### config.mk
export PLATFORM = ihp-sg13g2
export DESIGN_NAME = priority_encoder_32_to_5_queued_flat
export DESIGN_NICKNAME = d
export VERILOG_FILES = /design/src/rtl/priority_encoder_32_to_5_queued_if.sv /design/src/rtl/priority_encoder_32_to_5_queued.sv /design/src/flat_wrapper.sv
export SDC_FILE = /design/constraint.sdc
export NUM_CORES = 1
export LEC_CHECK = 0
export BUFFER_PORTS_ARGS = -buffer_cell sg13g2_buf_2
export CAP_MARGIN = 10
export CORE_UTILIZATION = 60
export DETAILED_ROUTE_END_ITERATION = 16
export PLACE_DENSITY_LB_ADDON = 0.2
export SLEW_MARGIN = 20
export SYNTH_ARGS = -nofsm -noshare
export SYNTH_HDL_FRONTEND = slang
export SYNTH_SLANG_ARGS = --single-unit
### constraint.sdc
create_clock -name clk -period 4.55 [get_ports clk]
set_clock_uncertainty 0.2 [all_clocks]
set_input_delay 0.91 -clock clk [delete_from_list [all_inputs] [get_ports clk]]
set_output_delay 0.91 -clock clk [all_outputs]
set_load 0.01 [all_outputs]
### src/rtl/priority_encoder_32_to_5_queued_if.sv
// Event-in / index-out bundle for the queued 32-to-5 priority encoder.
// The slave side is the encoder; the master side drives events and accepts indices.
interface priority_encoder_32_to_5_queued_if #(
    parameter int unsigned N = 32,
    parameter int unsigned W = $clog2(N)
);
    logic         ena;
    logic [N-1:0] in;
    logic         ready;
    logic [W-1:0] out;
    logic         valid;
    logic         busy;
    logic         dropped;

    modport master (
        output ena,
        output in,
        output ready,
        input  out,
        input  valid,
        input  busy,
        input  dropped
    );

    modport slave (
        input  ena,
        input  in,
        input  ready,
        output out,
        output valid,
        output busy,
        output dropped
    );
endinterface

### src/rtl/priority_encoder_32_to_5_queued.sv
// Queued priority encoder: folds N event lines into a sticky pending set and
// streams pending events out one index per handshake, lowest index first.
module priority_encoder_32_to_5_queued #(
    parameter int unsigned N = 32,
    parameter int unsigned W = $clog2(N)
) (
    input  logic                                   clk,
    input  logic                                   rst_n,
    priority_encoder_32_to_5_queued_if.slave       bus_io
);

    logic [N-1:0] pending_q, pending_d;
    logic [W-1:0] out_q, out_d;
    logic         valid_q, valid_d;
    logic         dropped_q, dropped_d;

    logic [N-1:0] set_vec;
    logic [N-1:0] clr_onehot;
    logic [W-1:0] enc_idx;
    logic         slot_free;

    assign set_vec   = bus_io.ena ? bus_io.in : '0;
    assign slot_free = !valid_q || bus_io.ready;

    // Lowest set bit of pending; scanning downward lets the lowest index win.
    always_comb begin
        enc_idx = '0;
        for (int i = N - 1; i >= 0; i--) begin
            if (pending_q[i]) begin
                enc_idx = W'(i);
            end
        end
    end

    // Next-state: load the output slot when free, then merge new events.
    always_comb begin
        out_d      = out_q;
        valid_d    = valid_q;
        clr_onehot = '0;
        if (slot_free) begin
            if (|pending_q) begin
                out_d               = enc_idx;
                valid_d             = 1'b1;
                clr_onehot[enc_idx] = 1'b1;
            end else begin
                valid_d = 1'b0;
            end
        end
        // A bit cleared by this load and set again in the same cycle is a new event.
        pending_d = (pending_q & ~clr_onehot) | set_vec;
        dropped_d = |(set_vec & pending_q & ~clr_onehot);
    end

    // State registers, discarded on asynchronous reset.
    always_ff @(posedge clk or negedge rst_n) begin
        if (!rst_n) begin
            pending_q <= '0;
            out_q     <= '0;
            valid_q   <= 1'b0;
            dropped_q <= 1'b0;
        end else begin
            pending_q <= pending_d;
            out_q     <= out_d;
            valid_q   <= valid_d;
            dropped_q <= dropped_d;
        end
    end

    assign bus_io.out     = out_q;
    assign bus_io.valid   = valid_q;
    assign bus_io.busy    = (|pending_q) || valid_q;
    assign bus_io.dropped = dropped_q;

endmodule
### src/flat_wrapper.sv
// flat-port wrapper written by rule: the top's interface ports become plain ports
module priority_encoder_32_to_5_queued_flat 
#(
    parameter int unsigned N = 32,
    parameter int unsigned W = $clog2(N)
)
  (clk, rst_n, bus_io_ena, bus_io_in, bus_io_ready, bus_io_out, bus_io_valid, bus_io_busy, bus_io_dropped);
  priority_encoder_32_to_5_queued_if #(.N(N), .W(W)) bus_io_i ();
  input  logic clk;
  input  logic rst_n;
  input wire logic [$bits(bus_io_i.ena)-1:0] bus_io_ena;
  input wire logic [$bits(bus_io_i.in)-1:0] bus_io_in;
  input wire logic [$bits(bus_io_i.ready)-1:0] bus_io_ready;
  output wire logic [$bits(bus_io_i.out)-1:0] bus_io_out;
  output wire logic [$bits(bus_io_i.valid)-1:0] bus_io_valid;
  output wire logic [$bits(bus_io_i.busy)-1:0] bus_io_busy;
  output wire logic [$bits(bus_io_i.dropped)-1:0] bus_io_dropped;
  assign bus_io_i.ena = bus_io_ena;
  assign bus_io_i.in = bus_io_in;
  assign bus_io_i.ready = bus_io_ready;
  assign bus_io_out = bus_io_i.out;
  assign bus_io_valid = bus_io_i.valid;
  assign bus_io_busy = bus_io_i.busy;
  assign bus_io_dropped = bus_io_i.dropped;
  priority_encoder_32_to_5_queued #(.N(N), .W(W)) u_core (.clk(clk), .rst_n(rst_n), .bus_io(bus_io_i));
endmodule
==> impl_metrics.toml, run 1 <==
[detailed_routing]
detail_route.wirelength.metal2_um = 4660
drcViolationCount = 0
drt_iter0_drc = 241
route.final.wire_length_um = 10100
ant_nets = 0
metal3WireLength_um = 4600
viasPerCell = 6.97
routed-via-count = 2620
metal4RoutedLength_um = 794
routedWlPerCell_um = 26.9
drt_pre_antenna_iters = 4

[timing]
achievable-frequency_mhz = 370
finalSetupTns_ns = 0
layout_worst_path_cycle_share_pct = 59.4
fanout_violations = 0
post-route-min-period_ns = 2.70
unrepaired_setup_endpoints_after_global_routing = "no"
report.final.slew_viol_count = 0
report.final.setup_viol = 0
tightestPinTransition_ns = 0.546
report.final.hold_viol_count = 0
slew-limit-headroom_pct = 78.2

[synth]
synth_seq_area_share_pct = 42.9
post-synth-top-count-cell = "sg13g2_inv_1"
ys_types = 27
ys.warnings.count = 1
synth_area_um2 = 4450
dominantRegCellSynth = "sg13g2_dfrbpq_1"
postSynthCellCount = 320
yosys.area.top_type_share_pct = 42.9
synthDominantAreaCellType = "sg13g2_dfrbpq_1"
syn_avg_cell_area_um2 = 13.9
post_synth_main_area_contributors = "sg13g2_dfrbpq_1 (43%), sg13g2_o21ai_1 (6.7%), sg13g2_a22oi_1 (6.1%)"
ff_latch_count_synth = 39
postSynthNetCount = 356
synth_top_cells_by_count = "sg13g2_inv_1 (42), sg13g2_dfrbpq_1 (39), sg13g2_o21ai_1 (33)"

[grt]
via_count_of_the_first_global_routing_pass = 2576
grt_overflow = 0
grt_first_pass_wirelength_um = 15800
antenna_violations_before_repair = 0
global_route.usage.total_pct = 9.83
grt_max_degree = 9

[min_path]
min_path_type = "reg -> reg"
hp_start = "u_core.bus_io.out[2]"

[layout]
finish.net_count = 413
drive_gt1_share_pct = 15.7
ant_cells = 0
final-instance-count-excl-fill = 376
area_delta_synth_final_pct = 12.3

[die]
die_width_um = 121
io_pins = 44
well_tap_count = 0
start_util_pct = 62.6
fp.coreArea_um2 = 7110
placementRows = 22
die_area_um2 = 14700
dieHeight_um = 121

[clock_network]
path_clk_slew_ns = 0.04
clk_root_buffer_cell = "sg13g2_buf_4"
tritoncts = "done"
cts_buffer_depth = 2
cts_buffers = 9
cts.repair_timing.setup_buffer_count = 0
worst_skew_pair.late_latency_ns = 0.22
ctsHtreeMaxLevel = 3
holdBufCountCts = 0
cts_sinks = 39
post_cts.resized_instances = 0

[power_and_ir_drop]
p_total_uw = 658
vdd.ir_drop.worst_v = 0.00116
power.leakage_uw = 0.152
power.density_nw_per_um2 = 132

[critical_path]
critical_path.startpoint = "u_core.pending_q[24]"
timing.critical_path.arrival_ns = 1.59
timing.critical_path.cells = "nor4_1 -> nand2_1 -> nor3_1 -> nand3_1 -> or2_1 -> buf_2"
worst_path_largest_cell_delay_ns = 0.30
critical_path.startpoint_type = "flip-flop"
r2r-start = "u_core.pending_q[24]"
path_class = "reg -> out"
worst-path-buf-inv = 1
critPathTopFamily = "simple AND/OR/NAND/NOR gates"
critical_path_required_ns = 3.44
worst-r2r-setup-slack_ns = 2.11
crit_path_top_delay_cell = "sg13g2_nor4_1"
timing.critical_path.to_type = "primary output"
worstPathMaxFanout = 5

[job]
timing.max_cap.violations = 0

[placement]
place.port_buffers = 43
place_inst = 366
gp_congestion = 0.498
place_hpwl_um = 8080

[outcome]
status = "finished, final reports clean"
## placed cells by master, fill, tap and decap left out, types with 3 or more instances in the layout
master,n
sg13g2_nor3_1,5
sg13g2_a21oi_1,25
sg13g2_o21ai_1,33
sg13g2_nand3_1,13
sg13g2_buf_1,9
sg13g2_buf_2,43
sg13g2_a221oi_1,4
sg13g2_and2_1,15
sg13g2_a22oi_1,25
sg13g2_nor2_1,20
sg13g2_nor2b_1,3
sg13g2_nand2_1,26
sg13g2_nand4_1,7
sg13g2_nand3b_1,4
sg13g2_nand2b_1,8
sg13g2_inv_1,43
sg13g2_dfrbpq_1,39
sg13g2_or2_1,10
sg13g2_nor4_1,11
sg13g2_buf_4,9
sg13g2_a21o_1,8
sg13g2_or4_1,6
## layer usage
metal   vias up  global-route usage [%]  part of all wire (%)
Metal1     1278                       -                     -
Metal2     1202                    24.0                    46
Metal3      135                    15.8                    45
Metal4        5                   0.553                   7.8
Metal5        -                       0                  0.67
## worst paths after layout
| kind | end | cells past startpoint |
|---|---|---|
| setup reg to reg | u_core.bus_io.dropped | 10 |
| hold reg to reg | u_core.bus_io.out[2] | 2 |
| max in group asynchronous | u_core.pending_q[16] | 4 |
| min in group asynchronous | u_core.pending_q[0] | 1 |
| setup / recovery | bus_io_busy | 6 |
| hold / removal | u_core.bus_io.out[2] | 2 |
## cell type report
| type | count | area [µm²] |
|---|---|---|
| Multi-Input combinational cell | 233 | 2270 |
| Fill cell | 377 | 2110 |
| Sequential cell | 39 | 1910 |
| Timing Repair Buffer | 52 | 455 |
| Inverter | 42 | 229 |
| Clock buffer | 9 | 131 |
| Clock inverter | 1 | 5.44 |
## report_power, final
group	switching, µW	internal [µW]	total [µW]
clock	75.6	73.1	149
sequential	6.45	436	443
combinational	40.6	25.6	66.3
## worst min-delay path: stages (launching register included)
cell             delay [ns]
sg13g2_dfrbpq_1        0.18
sg13g2_nand2_1         0.04
sg13g2_o21ai_1         0.04
## sequential cells by signal, indices dropped and copies added (netlist names)
signal and flops:
u_core.bus_io.valid 1, u_core.bus_io.out 5, u_core.bus_io.dropped 1, u_core.pending_q 32
## logic make-up (layout without fill, tap and decap cells)
family | Yosys count | in the layout | share of synthesized area [%]
multiplexers | 1 | 1 | 0.408
AO/OA/AOI/OAI | 95 | 95 | 21.5
buffers and inverters | 48 | 104 | 6.12
AND/OR/NAND/NOR | 137 | 137 | 29.0
flip-flops | 39 | 39 | 42.9
## stage by stage
stage                     cell area, µm²  util [%]  setup slack, ns  hold WS, ns
final                               5000      70.4             1.85       0.0849
after global routing                5000      70.4             1.76        0.103
after CTS                           5000      70.4             1.89       0.0884
after detailed placement            4860      68.4             1.83       0.0778
after global placement              4860      68.4             1.94       0.0732
after floorplan                     4450         -             2.15       0.0877
Power figures use the tool's default switching activity.
==> run 2: changes to the inputs <==
--- a/config.mk
+++ b/config.mk
@@ -7,7 +7,7 @@
 export LEC_CHECK = 0
 export BUFFER_PORTS_ARGS = -buffer_cell sg13g2_buf_2
 export CAP_MARGIN = 10
-export CORE_UTILIZATION = 60
+export CORE_UTILIZATION = 52
 export DETAILED_ROUTE_END_ITERATION = 16
 export PLACE_DENSITY_LB_ADDON = 0.2
 export SLEW_MARGIN = 20
==> constraint.sdc (replaced) <==
create_clock -name clk -period 2.45 [get_ports clk]
set_clock_uncertainty 0.2 [all_clocks]
set_input_delay 0.49 -clock clk [delete_from_list [all_inputs] [get_ports clk]]
set_output_delay 0.49 -clock clk [all_outputs]
set_load 0.01 [all_outputs]
==> run 2 against run 1 <==
Non-clock buffer count is 14 higher. Sequential cell count stayed put. Global-route usage is 0.52 points lower. Worst hold slack better by 0.0055 ns. Setup slack worse by 1.7 ns. First-iteration DRC count is 0.41% higher. Combinational power is 95% higher. Largest cell class unchanged. Largest power group unchanged.
==> impl_metrics.toml, run 2 (synthesis gave the netlist of run 1 again) <==
[outcome]
status = "finished, final reports clean"

[layout]
final_common_cell = "sg13g2_buf_2"
final.fill_count = 483
finish.net_count = 427
area_delta_synth_final_pct = 14.7
stdcell_area_um2 = 5100
finalCoreUtilization_pct = 61.0
largest_reg_flops = 32
most_flops_register = "u_core.pending_q"
ant_cells = 0
final-instance-count-excl-fill = 390
drive_gt1_share_pct = 15.9
most-common-layout-cells = "sg13g2_buf_2 (45), sg13g2_inv_1 (43), sg13g2_dfrbpq_1 (39)"

[detailed_routing]
metal4RoutedLength_um = 681
detail_route.wirelength.metal2_um = 4910
drt_iter0_drc = 242
viasPerCell = 6.74
top_signal_layer_used = "Metal5"
drcViolationCount = 0
ant_nets = 0
routedWlPerCell_um = 26.6
metal3WireLength_um = 4760
drt_pre_antenna_iters = 4
route.final.wire_length_um = 10400
routed-via-count = 2630

[timing]
post-route-min-period_ns = 2.30
fanout_violations = 0
report.final.slew_viol_count = 0
unrepaired_setup_endpoints_after_global_routing = "no"
report.final.setup_viol = 0
tightestPinTransition_ns = 0.396
finalSetupTns_ns = 0
setup_ws_ns = 0.155
slew-limit-headroom_pct = 84.2
achievable-frequency_mhz = 436
report.final.hold_viol_count = 0
layout_worst_path_cycle_share_pct = 93.7

[power_and_ir_drop]
vdd.ir_drop.worst_v = 0.00275
power.density_nw_per_um2 = 241
power.leakage_uw = 0.222

[critical_path]
timing.critical_path.arrival_ns = 1.61
worstPathMaxFanout = 5
path_class = "reg -> out"
timing.critical_path.to_type = "primary output"
worst-r2r-setup-slack_ns = 0.17
critical_path_required_ns = 1.76
critical_path.startpoint_type = "flip-flop"

[grt]
via_count_of_the_first_global_routing_pass = 2611
grt_overflow = 0
antenna_violations_before_repair = 0
global_route.usage.total_pct = 9.31
grt_first_pass_wirelength_um = 16400
grt_max_degree = 9

[clock_network]
cts_sinks = 39
ctsHtreeMaxLevel = 3
holdBufCountCts = 0
clk_root_buffer_cell = "sg13g2_buf_4"
tritoncts = "done"
cts_buffers = 9
cts_buffer_depth = 2
worst_skew_pair.late_latency_ns = 0.23
path_clk_slew_ns = 0.04

[placement]
gp_congestion = 0.507
place.port_buffers = 43
postPlaceCellArea_um2 = 4920
place_hpwl_um = 8470
placement.setup.worst_slack_ns = 0.0783
place_inst = 373

[die]
die_area_um2 = 16300
well_tap_count = 0
start_util_pct = 53.2
fp.coreArea_um2 = 8360
dieHeight_um = 128
io_pins = 44
die_width_um = 128
placementRows = 24

[min_path]
min_path_type = "reg -> reg"

[job]
timing.max_cap.violations = 0
run 2: changes by cell type in the layout (fill, tap and decap cells not counted), sizes merged:
cell / delta
buf: +14
run 2: worst max-delay path, stage by stage, from the launching register on:
cell	delay (ns)
sg13g2_dfrbpq_1	0.21
sg13g2_nor4_1	0.29
sg13g2_nand2_1	0.21
sg13g2_nor3_1	0.20
sg13g2_buf_1	0.14
sg13g2_nand3_1	0.12
sg13g2_or2_1	0.13
sg13g2_buf_2	0.08
run 2: cell type report:
| cell class | count | area [µm²] | share of cell area, % |
|---|---|---|---|
| Clock buffer | 9 | 131 | 2.56 |
| Inverter | 42 | 229 | 4.48 |
| Timing Repair Buffer | 66 | 561 | 11.0 |
| Clock inverter | 1 | 5.44 | 0.107 |
| Multi-Input combinational cell | 233 | 2270 | 44.4 |
| Sequential cell | 39 | 1910 | 37.4 |
run 2: power breakdown:
part | internal (µW) | switching (µW) | total [µW]
combinational | 50.5 | 78.2 | 129
sequential | 810 | 11.0 | 821
clock | 136 | 145 | 281
total | 996 | 234 | 1230
run 2: timing repair:
| action | 4_1_cts | 5_1_grt |
|---|---|---|
| setup buffers | 0 | 7 |
| setup endpoints to repair | 0 | 1 |
| resized for setup | 0 | 1 |
run 2: final timing paths:
path                                       from                    end  cells past startpoint
min reg2reg                u_core.bus_io.out[1]   u_core.bus_io.out[1]                      2
max reg2reg                u_core.pending_q[24]  u_core.bus_io.dropped                     10
max                        u_core.pending_q[24]            bus_io_busy                      7
min in group asynchronous                 rst_n    u_core.pending_q[3]                      1
max in group asynchronous                 rst_n   u_core.pending_q[30]                      3
min                        u_core.bus_io.out[1]   u_core.bus_io.out[1]                      2
run 2: per-layer routing:
metal,vias up,global-route usage [%]
Metal2,1190,22.5
Metal4,6,0.442
Metal1,1307,-
Metal3,127,15.2
Metal5,-,0
run 2: through the flow:
stage | hold WS (ns) | power [µW]
2_1_floorplan | 0.0877 | 890
3_3_place_gp | 0.0734 | 956
3_5_place_dp | 0.0816 | 957
4_1_cts | 0.0925 | 1240
5_1_grt | 0.101 | 1280
6_report | 0.0904 | 1230
==> run 3: changes to the inputs <==
--- a/config.mk
+++ b/config.mk
@@ -10,7 +10,7 @@
 export CORE_UTILIZATION = 52
 export DETAILED_ROUTE_END_ITERATION = 16
 export PLACE_DENSITY_LB_ADDON = 0.2
-export SLEW_MARGIN = 20
+export SLEW_MARGIN = 0
 export SYNTH_ARGS = -nofsm -noshare
 export SYNTH_HDL_FRONTEND = slang
 export SYNTH_SLANG_ARGS = --single-unit
==> constraint.sdc (replaced) <==
create_clock -name clk -period 2.45 [get_ports clk]
set_clock_uncertainty 0.2 [all_clocks]
set_input_delay 0.245 -clock clk [delete_from_list [all_inputs] [get_ports clk]]
set_output_delay 0.245 -clock clk [all_outputs]
set_load 0.01 [all_outputs]
==> run 3 against run 2 <==
Wire length increased by 0.66%. Combinational power increased by 13%. Worst hold slack lost 0.072 ns. Critical path type is now reg -> reg. Count of clock-buffer cells in the layout did not move. Fmax fell by 1.3%. Largest power group unchanged. Register-to-register slack worse by 0.05 ns. First-iteration DRC count shrank 7.4%.
==> impl_metrics.toml, run 3 (synthesis gave the netlist of run 1 again) <==
[timing]
unrepaired_setup_endpoints_after_global_routing = "no"
layout_worst_path_cycle_share_pct = 94.9
post-route-min-period_ns = 2.33
achievable-frequency_mhz = 430
slew-limit-headroom_pct = 78.4
report.final.slew_viol_count = 0
report.final.hold_viol_count = 0
finalSetupTns_ns = 0
fanout_violations = 0
report.final.setup_viol = 0
tightestPinTransition_ns = 0.542

[power_and_ir_drop]
p_sw_share_pct = 18.8
vdd.ir_drop.worst_v = 0.00245
power.leakage_uw = 0.216
power_frac_clock_pct = 22.3
netSwitchingPower_uw = 235
sequentialPowerShare_pct = 65.9
power.density_nw_per_um2 = 239
combPwrFrac_pct = 11.7
int_pwr_uw = 1010

[die]
die_area_um2 = 16300
start_util_pct = 53.2
io_pins = 44
dieHeight_um = 128
well_tap_count = 0
die_width_um = 128
fp.coreArea_um2 = 8360
placementRows = 24

[placement]
gp_congestion = 0.521
place_hpwl_um = 8500
place.port_buffers = 43

[outcome]
status = "finished, final reports clean"

[grt]
global_route.usage.total_pct = 9.31
grt_overflow = 0
grt_first_pass_wirelength_um = 16500
grt_max_degree = 9
antenna_violations_before_repair = 0
via_count_of_the_first_global_routing_pass = 2640

[layout]
drive_gt1_share_pct = 15.5
finish.net_count = 430
ant_cells = 0
final.fill_count = 487
most-common-layout-cells = "sg13g2_buf_2 (44), sg13g2_inv_1 (43), sg13g2_dfrbpq_1 (39)"
area_delta_synth_final_pct = 17.3
finalCoreUtilization_pct = 62.5
largest_reg_flops = 32
most_flops_register = "u_core.pending_q"
final_common_cell = "sg13g2_buf_2"

[detailed_routing]
route.final.wire_length_um = 10500
routedWlPerCell_um = 26.6
routed-via-count = 2621
drcViolationCount = 0
viasPerCell = 6.67
drt_pre_antenna_iters = 4
drt_iter0_drc = 224
ant_nets = 0

[critical_path]
worstPathMaxFanout = 7
timing.critical_path.cells = "or4_1 -> nor3_2 -> nand4_1 -> nor3_2 -> o21ai_1 -> o21ai_1 -> or2_1 -> nand4_1 -> nor4_2 -> a21oi_1"
critPathTopFamily = "simple AND/OR/NAND/NOR gates"
critical_path.startpoint_type = "flip-flop"
timing.critical_path.to_type = "flip-flop"
worst_path_largest_cell_delay_ns = 0.33
crit_path_top_delay_cell = "sg13g2_or4_1"
timing.critical_path.arrival_ns = 2.23
critical_path_required_ns = 2.35
path_class = "reg -> reg"
worst-path-buf-inv = 0

[clock_network]
tritoncts = "done"
post_cts.resized_instances = 0
cts_buffer_depth = 2
path_clk_slew_ns = 0.04
worst_skew_pair.late_latency_ns = 0.22
cts_sinks = 39
ctsHtreeMaxLevel = 3
clk_root_buffer_cell = "sg13g2_buf_4"
cts_buffers = 9

[min_path]
min_path_type = "in -> reg"

[job]
timing.max_cap.violations = 0
## run 3: cell types whose count changed in the layout (fill, tap and decap cells not counted)
cell / previous run / this run
sg13g2_and3_2: 1 / 0
sg13g2_and3_1: 0 / 1
sg13g2_buf_8: 0 / 1
sg13g2_buf_1: 21 / 15
sg13g2_buf_2: 45 / 44
sg13g2_dlygate4sd3_1: 0 / 9
## run 3: worst paths after layout
check	to	start	cells past startpoint	slack, ns
min in group asynchronous	u_core.pending_q[2]	rst_n	1	0.03
max in group asynchronous	u_core.pending_q[30]	rst_n	3	1.47
setup reg to reg	u_core.bus_io.dropped	u_core.pending_q[4]	10	0.12
setup / recovery	u_core.bus_io.dropped	u_core.pending_q[4]	10	0.12
hold reg to reg	u_core.bus_io.out[2]	u_core.bus_io.out[2]	2	0.09
hold / removal	u_core.pending_q[0]	bus_io_in[0]	3	0.02
## run 3: power by group through the flow
stage	logic [µW]	clock network (µW)	registers [µW]
final	146	278	821
after global routing	163	309	822
after CTS	134	284	821
after detailed placement	127	0	829
after global placement	128	0	829
after floorplan	60.8	0	829
## run 3: area by class of cell
class	count	area (µm²)	share of cell area [%]
inverter	42	229	4.38
clock inverter	1	5.44	0.104
timing repair buffer	69	679	13.0
multi-input combinational	233	2270	43.4
clock buffer	9	131	2.50
sequential	39	1910	36.6
## run 3: routing by layer
metal   GRT usage [%]  vias to the layer above  wire length, µm
Metal2           22.6                     1202             5160
Metal3           15.2                      106             4760
Metal1              -                     1310                -
Metal4          0.294                        3              503
Metal5              0                        -               31
## run 3: worst register-to-register path: stages (launching register included)
cell and delay [ns]:
sg13g2_dfrbpq_1 0.23, sg13g2_or4_1 0.33, sg13g2_nor3_2 0.21, sg13g2_nand4_1 0.28, sg13g2_nor3_2 0.20, sg13g2_o21ai_1 0.11
sg13g2_o21ai_1 0.15, sg13g2_or2_1 0.11, sg13g2_nand4_1 0.14, sg13g2_nor4_2 0.16, sg13g2_a21oi_1 0.08
## run 3: through the flow
stage                     power, µW  instance area [µm²]  hold WS (ns)  setup slack, ns  instances
after floorplan                 890                 4450        0.0877            0.517        320
after global placement          957                 4910        0.0729            0.243        372
after detailed placement        957                 4910        0.0771            0.216        372
after CTS                      1240                 5140       0.00194            0.203        388
after global routing           1290                 5220      0.000841           0.0178        393
final                          1250                 5220        0.0187            0.124        393
## run 3: repair_timing
item,CTS,global route
setup buffers,0,2
endpoints found under the setup margin,0,1
hold endpoints to repair,6,3
hold buffers,6,3
